===== src/rtl/mux_scan_serializer.sv =====
// rtl/mux_scan_serializer.sv - 8-bit word serializer driving an external 8:1 mux (optional parity: SCAN_PARITY_EN)
module mux_scan_serializer #(
    parameter bit LSB_FIRST = 1'b1
) (
    input  logic       clk,
    input  logic       rst,
    input  logic [7:0] in_data,
    input  logic       in_valid,
    output logic       in_ready,
    output logic [7:0] mux_i,
    output logic [2:0] mux_s,
    input  logic       mux_y,
    output logic       ser_data,
    output logic       ser_valid,
    output logic       ser_last,
    input  logic       ser_ready,
    output logic       busy
);

`ifdef SCAN_PARITY_EN
    typedef enum logic [1:0] {
        IDLE   = 2'd0,
        SHIFT  = 2'd1,
        PARITY = 2'd2
    } state_t;
`else
    typedef enum logic [1:0] {
        IDLE   = 2'd0,
        SHIFT  = 2'd1
    } state_t;
`endif

    // First and final select index of a word, fixed by the scan direction.
    localparam logic [2:0] IDX_FIRST = LSB_FIRST ? 3'd0 : 3'd7;
    localparam logic [2:0] IDX_LAST  = LSB_FIRST ? 3'd7 : 3'd0;

    state_t     state_q, state_d;
    logic [7:0] hold_q, hold_d;
    logic [2:0] idx_q, idx_d;

    assign mux_i = hold_q;
    assign mux_s = idx_q;

    // Next-state and output decode; the index only moves on an accepted bit.
    always_comb begin
        state_d   = state_q;
        hold_d    = hold_q;
        idx_d     = idx_q;
        in_ready  = 1'b0;
        ser_valid = 1'b0;
        ser_last  = 1'b0;
        ser_data  = 1'b0;
        busy      = 1'b1;
        case (state_q)
            IDLE: begin
                in_ready = 1'b1;
                busy     = 1'b0;
                if (in_valid) begin
                    hold_d  = in_data;
                    idx_d   = IDX_FIRST;
                    state_d = SHIFT;
                end
            end
            SHIFT: begin
                ser_valid = 1'b1;
                ser_data  = mux_y;
`ifdef SCAN_PARITY_EN
                ser_last  = 1'b0;
`else
                ser_last  = (idx_q == IDX_LAST);
`endif
                if (ser_ready) begin
                    if (idx_q == IDX_LAST) begin
`ifdef SCAN_PARITY_EN
                        state_d = PARITY;
`else
                        state_d = IDLE;
`endif
                    end else if (LSB_FIRST) begin
                        idx_d = idx_q + 3'd1;
                    end else begin
                        idx_d = idx_q - 3'd1;
                    end
                end
            end
`ifdef SCAN_PARITY_EN
            PARITY: begin
                ser_valid = 1'b1;
                ser_data  = ^hold_q;
                ser_last  = 1'b1;
                if (ser_ready) begin
                    state_d = IDLE;
                end
            end
`endif
            default: begin
                state_d = IDLE;
            end
        endcase
    end

    // State, hold and index registers with synchronous reset taking priority.
    always_ff @(posedge clk) begin
        if (rst) begin
            state_q <= IDLE;
            hold_q  <= 8'h00;
            idx_q   <= 3'd0;
        end else begin
            state_q <= state_d;
            hold_q  <= hold_d;
            idx_q   <= idx_d;
        end
    end

endmodule


===== config.mk =====
export PLATFORM = ihp-sg13g2
export DESIGN_NAME = mux_scan_serializer
export DESIGN_NICKNAME = d
export VERILOG_FILES = /design/src/rtl/mux_scan_serializer.sv
export SDC_FILE = /design/constraint.sdc
export NUM_CORES = 1
export LEC_CHECK = 0
export BUFFER_PORTS_ARGS = -buffer_cell sg13g2_buf_2
export CAP_MARGIN = 20
export CELL_PAD_IN_SITES_DETAIL_PLACEMENT = 1
export CELL_PAD_IN_SITES_GLOBAL_PLACEMENT = 1
export CORE_AREA = 18 18 81 84
export CTS_BUF_LIST = sg13g2_buf_16
export DETAILED_ROUTE_END_ITERATION = 8
export DIE_AREA = 0 0 99 102
export GPL_TIMING_DRIVEN = 0
export HOLD_SLACK_MARGIN = 0.1
export PLACE_DENSITY_LB_ADDON = 0.1
export REMOVE_ABC_BUFFERS = 1
export SLEW_MARGIN = 20
export SYNTH_ARGS = -nofsm -noshare
export SYNTH_HDL_FRONTEND = slang
export SYNTH_SLANG_ARGS = --single-unit

===== constraint.sdc =====
create_clock -name clk -period 1.15 [get_ports clk]
set_input_delay 0.2875 -clock clk [delete_from_list [all_inputs] [get_ports clk]]
set_output_delay 0.2875 -clock clk [all_outputs]
set_load 0.01 [all_outputs]

# Word-level counts from Yosys, hierarchy flattened
# Cells that the tools add are included.
[classes]
addsub = 1
multipliers = 0
div = 0
magnitude_cmp = 0
n_eq_ne = 6
n_shift = 0
muxes = 13
n_bitwise = 0
n_reduce_logical = 5
[ops]
columns = ["cell", "count"]
rows = [
  ["3-bit 2-to-1 mux", 3],
  ["2-bit != test, second input constant", 4],
  ["2-bit 2-to-1 mux", 3],
  ["3-bit case mux with 2 select lines", 1],
  ["1-bit 2-to-1 mux", 5],
  ["2-bit case mux with 2 select lines", 1],
  ["4-bit AND reduction", 1],
  ["3-bit by 1-bit adder with 3-bit output, second input constant", 1],
  ["3-bit equality test, second input constant", 1],
  ["3-bit AND reduction", 1],
  ["2-bit by 1-bit equality test with 1-bit output, second input constant", 1],
  ["2-bit zero test", 1],
  ["2-bit AND reduction", 1],
  ["2-bit nonzero test", 1],
]
[word_totals]
regBits = 13
latch_bits = 0
ram_bits = 0
romBits = 0
input_bits = 13
memories = 0

# Longest topological paths before layout
# Gate-level depths: netlist of run 1.
[depth]
ltp_word = 4
ltp_mapped = 4
depth_no_buf = 3

# Least setup slack after synthesis of run 1
# No wires, ideal clock.
[synth_timing]
path_kind = "register to output"
start = "register state_q[0]"
end = "output port ser_last"
arrival_time_ps = 557
required_ps = 863
setup_slack_ps = 306
path_stages_with_launch = 4
n_path_buf = 1
cell_sequence = "dfrbpq_1 buf_16 inv_1 nor3_1"
[synth_between]
elab_chain_len = 2
[synth_rtl]
columns = ["item", "line", "rtl"]
rows = [
  ["start, declared", "37", "state_t state_q, state_d;"],
  ["start signal, assigned", "109", "state_q <= state_d;"],
  ["2-bit by 1-bit equality test with 1-bit output", "54", "case (state_q)"],
  ["1-bit 2-to-1 mux", "54", ""],
  ["end, declared", "15", "output logic ser_last,"],
]
# Every way passes these cells.

# Worst setup path in the final report of run 1
# Same ends and word-level chain as after synthesis.

==> flow_metrics.env, run 1 <==
export IMPL_critical_path_class="reg2out"
export IMPL_pwr_share_seq=0.505
export IMPL_post_synth_and_or_nand_nor_area_fraction=0.259
export IMPL_path_max_fanout=4
export IMPL_core_area_sq_mm=0.00401
export IMPL_start_util=0.262
export IMPL_clock_sinks=12
export IMPL_cts_tree="done"
export IMPL_period_share=0.825
export IMPL_clk_pin_slew_ns=0.02
export IMPL_comb_power_share=0.071
export IMPL_drtIter0Drc=9
export IMPL_die_area_sq_mm=0.0101
export IMPL_n_fill_cell=292
export IMPL_hpwl_um=1960
export IMPL_drt_pass1_iterations=2
export IMPL_power_density_mw_per_mm2=787
export IMPL_n_tap_cell=0
export IMPL_clock_latency_ns=0.12
export IMPL_yosys_top_cells_area="dfrbpq_1, nand2_1, a21oi_1, buf_16, nor3_1"
export IMPL_slew_viol_final=0
export IMPL_netlist_instances=63
export IMPL_ctsResizeCount=0
export IMPL_chipHeight_um=102
export IMPL_grt_overflow=0
export IMPL_ys_ff_latch=12
export IMPL_synth_area_leader_cell="dfrbpq_1"
export IMPL_drt_antenna_violating_nets=0
export IMPL_synth_comb_area_leader="simple AND/OR/NAND/NOR gates"
export IMPL_skew_ns=0.000439
export IMPL_synth_cell_types=15
export IMPL_via_per_inst=4.51
export IMPL_worstPathArrival_ns=0.66
export IMPL_antenna_found_initial=0
export IMPL_critPathBufInv=3
export IMPL_gpl_final_weighted_congestion=0.477
export IMPL_synthXorXnorAreaFrac=0
export IMPL_p_sw_uw=174
export IMPL_port_buffers=28
export IMPL_drive_gt1_frac=0.318
export IMPL_h_tree_depth=1
export IMPL_r2r_cells=5
export IMPL_drt_wl_total_um=2320
export IMPL_drcViolationCount=0
export IMPL_grt_max_degree=9
export IMPL_drv_fanout=0
export IMPL_peakVddDrop_mv=3.50
export IMPL_end_kind="output pin"
export IMPL_ys_seq_area_frac=0.559
export IMPL_post_place_ws_ns=0.223
export IMPL_cts_buffer_depth=2
export IMPL_crit_path_top_delay_cell="dfrbpq_1"
export IMPL_startpoint_type="flip-flop"
export IMPL_crit_family="buffers and inverters"
export IMPL_worst_pin_slew_ns=0.195
export IMPL_fp_row_count=17
export IMPL_timing_rr_start="state_q[0]"
export IMPL_max_stage_delay_ns=0.17
export IMPL_cap_violations=0
export IMPL_muxShareOfSynthArea=0
export IMPL_yosysTopAreaCellShare=0.559
export IMPL_die_x_um=99
export IMPL_ioPinCount=29
export IMPL_cts_setup_buffers=0
export IMPL_diodes=0
export IMPL_cts_buffers=3
export IMPL_grt_usage=0.0351
export IMPL_pwr_share_clk=0.425
export IMPL_crit_required_ns=0.86
export IMPL_layout_commonest_cell="buf_2"
export IMPL_hold_depth=2
export IMPL_fmax_mhz=1050
export IMPL_synth_compound_area_frac=0.103
export IMPL_yosysWarnings=1
export IMPL_post_route_util=0.374
export IMPL_min_to="mux_i[5]"
export IMPL_setup_tns_ns=0
export IMPL_grt_pass1_wl_um=3720
export IMPL_grt_pass1_vias=569
export IMPL_cts_hold_buf=0
export IMPL_power_leakage_uw=0.156
export IMPL_rsz0062_at_grt="false"
export IMPL_cellInternalPower_uw=1010
export IMPL_synth_area_sq_mm=0.00105
export IMPL_final_net_count=122
export IMPL_worst_slack_ns=0.202
export IMPL_via_count=483
export IMPL_min_path_type="reg2reg"
export IMPL_status="complete, no violations"
export IMPL_syn_area_per_cell_sq_um=16.7
export IMPL_hold_violations=0
export IMPL_relSlewSlack=0.922
export IMPL_cts_root_buf="buf_16"
export IMPL_switching_share=0.147
export IMPL_r2r_setup_slack_ns=0.24
export IMPL_worstHoldStart="mux_i[5]"
export IMPL_reg2reg_to="mux_i[3]"
export IMPL_period_needed_ns=0.948
export IMPL_power_uw=1180
export IMPL_final_cell_mix="buf_2, nand2_1, a21oi_1, dfrbpq_1, tiehi"
export IMPL_avgRoutedWirePerCell_um=21.7
export IMPL_finalSetupViolCount=0
export IMPL_syn2layout_area_growth_pct=42.4
export IMPL_path_cells="buf_1 -> inv_1 -> nor3_1 -> buf_2"
## per-stage QoR
| step | hold slack, ns | instances | area (sq um) |
|---|---|---|---|
| 2_1_floorplan | 0.296 | 71 | 1070 |
| 3_3_place_gp | 0.287 | 99 | 1330 |
| 3_5_place_dp | 0.295 | 104 | 1360 |
| 4_1_cts | 0.301 | 107 | 1500 |
| 5_1_grt | 0.307 | 107 | 1500 |
| 6_report | 0.296 | 107 | 1500 |
## power groups by stage
stage	Sequential, uW	Clock [uW]	Combinational [uW]
after detailed placement	600	0	85.3
final	595	501	83.4
after floorplan	606	0	28.1
after CTS	596	510	85.6
after global routing	597	531	95.2
after global placement	603	0	75.7
## area by class of cell
class | count | area, sq um | area share
clock buffer | 3 | 136 | 0.0908
inverter | 3 | 16.3 | 0.0109
multi-input combinational | 44 | 381 | 0.254
sequential | 12 | 588 | 0.392
tie | 12 | 87.1 | 0.0581
timing repair buffer | 33 | 290 | 0.194
## cell families after synthesis
| logic type | Yosys count |
|---|---|
| AND/OR/NAND/NOR | 32 |
| other | 1 |
| buffers and inverters | 6 |
| AO/OA/AOI/OAI | 12 |
| flip-flops | 12 |
## registers in the layout, summed over array words and instances (netlist names)
register and cells:
mux_i 8, mux_s 3, state_q 1
## synth_stat cells (all sizes together)
cell type,instances
and4,1
nor4,2
dfrbpq,12
a21oi,12
nor2b,1
nand2b,1
and2,1
nand4,1
nand2,19
tiehi,1
buf,3
nor3,3
nor2,3
inv,3
## tightest hold or removal path, stage by stage, from the launching register on
cell      delay, ns
dfrbpq_1       0.17
nand2_1        0.04
a21oi_1        0.05
## layer usage
metal	vias to the layer above	GRT usage	wire (um)
Metal4	0	0	0
Metal1	298	-	-
Metal3	0	0.0502	902
Metal2	185	0.0950	1420
Metal5	-	0	0
## worst max-delay path by stage
stage               start        to  depth (start not counted)
5_1_grt        state_q[0]  mux_i[2]                          5
2_1_floorplan  state_q[0]  ser_last                          2
4_1_cts        state_q[0]  ser_last                          4
3_5_place_dp   state_q[0]  mux_i[3]                          5
6_report       state_q[0]  ser_last                          4
3_3_place_gp     in_valid  mux_i[0]                          4
(Power assumes the default switching activity.)
==> run 2: changes to the inputs <==
Clock period 1.15 ns to 0.8 ns, I/O delays scaled along.
==> run 2 against run 1 <==
  * The flow now finishes with violations (setup timing)
  * Total power grew 46%
  * Worst setup slack lost 0.21 ns
  * Sequential power grew 45%
  * Count of clock-buffer cells in the layout is the same
  * Global-route usage is essentially flat
  * First-iteration DRC count grew 44%
  * Final cell count grew 5.6%
  * Wire length grew 6.6%
  * Sequential cell count is the same
  * Design area grew 8.7%
  * Critical path depth shrank 1
  * Combinational power grew 79%
  * Critical path type unchanged
  * Largest cell class unchanged
==> flow_metrics.env, run 2 (same netlist as run 1, synthesis figures left out) <==
export IMPL_power_uw=1730
export IMPL_drive_gt1_frac=0.407
export IMPL_hold_depth=3
export IMPL_seq_area_sq_um=595
export IMPL_multi_input_area_sq_um=392
export IMPL_final_cell_mix="buf_2, nand2_1, a21oi_1, tiehi, dfrbpq_1"
export IMPL_grt_overflow=0
export IMPL_finalSetupViolCount=1
export IMPL_reg2reg_to="mux_s[1]"
export IMPL_via_count=512
export IMPL_cts_tree="done"
export IMPL_r2r_cells=5
export IMPL_rsz0062_at_grt="true"
export IMPL_post_route_util=0.406
export IMPL_via_per_inst=4.53
export IMPL_relSlewSlack=0.933
export IMPL_skew_ns=0.000646
export IMPL_ioPinCount=29
export IMPL_timing_rr_start="state_q[0]"
export IMPL_violations="setup timing"
export IMPL_layout_commonest_cell="buf_2"
export IMPL_die_x_um=99
export IMPL_syn2layout_area_growth_pct=54.8
export IMPL_hpwl_um=1960
export IMPL_post_place_ws_ns=-0.127
export IMPL_diodes=0
export IMPL_n_tap_cell=0
export IMPL_grt_pass1_wl_um=3760
export IMPL_clock_sinks=12
export IMPL_drt_antenna_violating_nets=0
export IMPL_max_stage_delay_ns=0.20
export IMPL_r2r_setup_slack_ns=0.06
export IMPL_core_area_sq_mm=0.00401
export IMPL_grt_pass1_vias=569
export IMPL_critical_path_class="reg2out"
export IMPL_hold_violations=0
export IMPL_antenna_found_initial=0
export IMPL_chipHeight_um=102
export IMPL_hold_worst_slack_ns=0.251
export IMPL_clock_latency_ns=0.12
export IMPL_final_net_count=128
export IMPL_wl_metal3_um=922
export IMPL_clk_pin_slew_ns=0.02
export IMPL_wl_metal2_um=1520
export IMPL_gpl_final_weighted_congestion=0.477
export IMPL_path_max_fanout=4
export IMPL_power_density_mw_per_mm2=1060
export IMPL_n_fill_cell=291
export IMPL_startpoint_type="flip-flop"
export IMPL_min_path_type="in2reg"
export IMPL_status="finished with violations"
export IMPL_cts_root_buf="buf_16"
export IMPL_path_cells="nand2_2 -> nor3_2 -> buf_2"
export IMPL_slew_viol_final=0
export IMPL_avgRoutedWirePerCell_um=21.9
export IMPL_worstPathArrival_ns=0.60
export IMPL_port_buffers=28
export IMPL_wl_metal4_um=37
export IMPL_min_to="mux_i[2]"
export IMPL_worst_slack_ns=-0.00411
export IMPL_fmax_mhz=1240
export IMPL_largest_register_ffs=8
export IMPL_worstHoldStart="in_data[2]"
export IMPL_period_needed_ns=0.804
export IMPL_drt_pass1_iterations=4
export IMPL_die_area_sq_mm=0.0101
export IMPL_cap_violations=0
export IMPL_h_tree_depth=1
export IMPL_grt_usage=0.0356
export IMPL_worst_pin_slew_ns=0.169
export IMPL_fp_row_count=17
export IMPL_cts_buffer_depth=2
export IMPL_drt_wl_total_um=2480
export IMPL_crit_path_top_delay_cell="dfrbpq_2"
export IMPL_power_leakage_uw=0.149
export IMPL_grt_max_degree=9
export IMPL_cts_buffers=3
export IMPL_drv_fanout=0
export IMPL_drtIter0Drc=13
export IMPL_drcViolationCount=0
export IMPL_peakVddDrop_mv=3.70
export IMPL_crit_required_ns=0.60
export IMPL_period_share=1.01
export IMPL_end_kind="output pin"
export IMPL_start_util=0.262
export IMPL_setup_tns_ns=-0.00411
[run 2: per-stage QoR]
| stage | area [sq um] | std cells |
|---|---|---|
| 2_1_floorplan | 1070 | 71 |
| 6_report | 1630 | 113 |
| 5_1_grt | 1630 | 113 |
| 3_3_place_gp | 1330 | 99 |
| 3_5_place_dp | 1360 | 104 |
| 4_1_cts | 1540 | 108 |
[run 2: critical path: cells and delay by family, from the launching register on]
family,cells,cell delay [ns]
buffers and inverters,1,0.11
DFF,1,0.20
and+or+nand+nor,2,0.19
[run 2: final cells by class]
cell class,count,share of cell area
Timing Repair Buffer,39,0.246
Tie cell,12,0.0535
Multi-Input combinational cell,44,0.241
Sequential cell,12,0.365
Clock buffer,3,0.0835
Inverter,3,0.0111
[run 2: power breakdown]
group          switching, uW  internal (uW)
registers               10.7            849
logic                   71.0           78.3
clock network            174            545
[run 2: worst max-delay path by stage]
stage / start / endpoint / slack, ns / cells after the start
global route: mux_s[1] / ser_last / -0.05 / 3
floorplan: state_q[0] / ser_last / 0.02 / 2
finish: mux_s[2] / ser_last / -0.004 / 3
global placement: in_valid / mux_i[0] / 0.01 / 4
detailed placement: state_q[0] / mux_i[3] / -0.13 / 5
CTS: mux_s[1] / ser_last / 0.0009 / 3
[run 2: per-layer routing]
layer,up-vias,part of all wire,GRT usage
Metal4,0,0.015,0
Metal1,309,-,-
Metal3,6,0.37,0.0509
Metal5,-,0,0
Metal2,197,0.61,0.0959
[run 2: timing repair]
item,CTS,global route
setup buffers,1,5
pin swaps,1,1
endpoints found under the setup margin,11,11
resized for setup,11,5
hold buffers,0,0
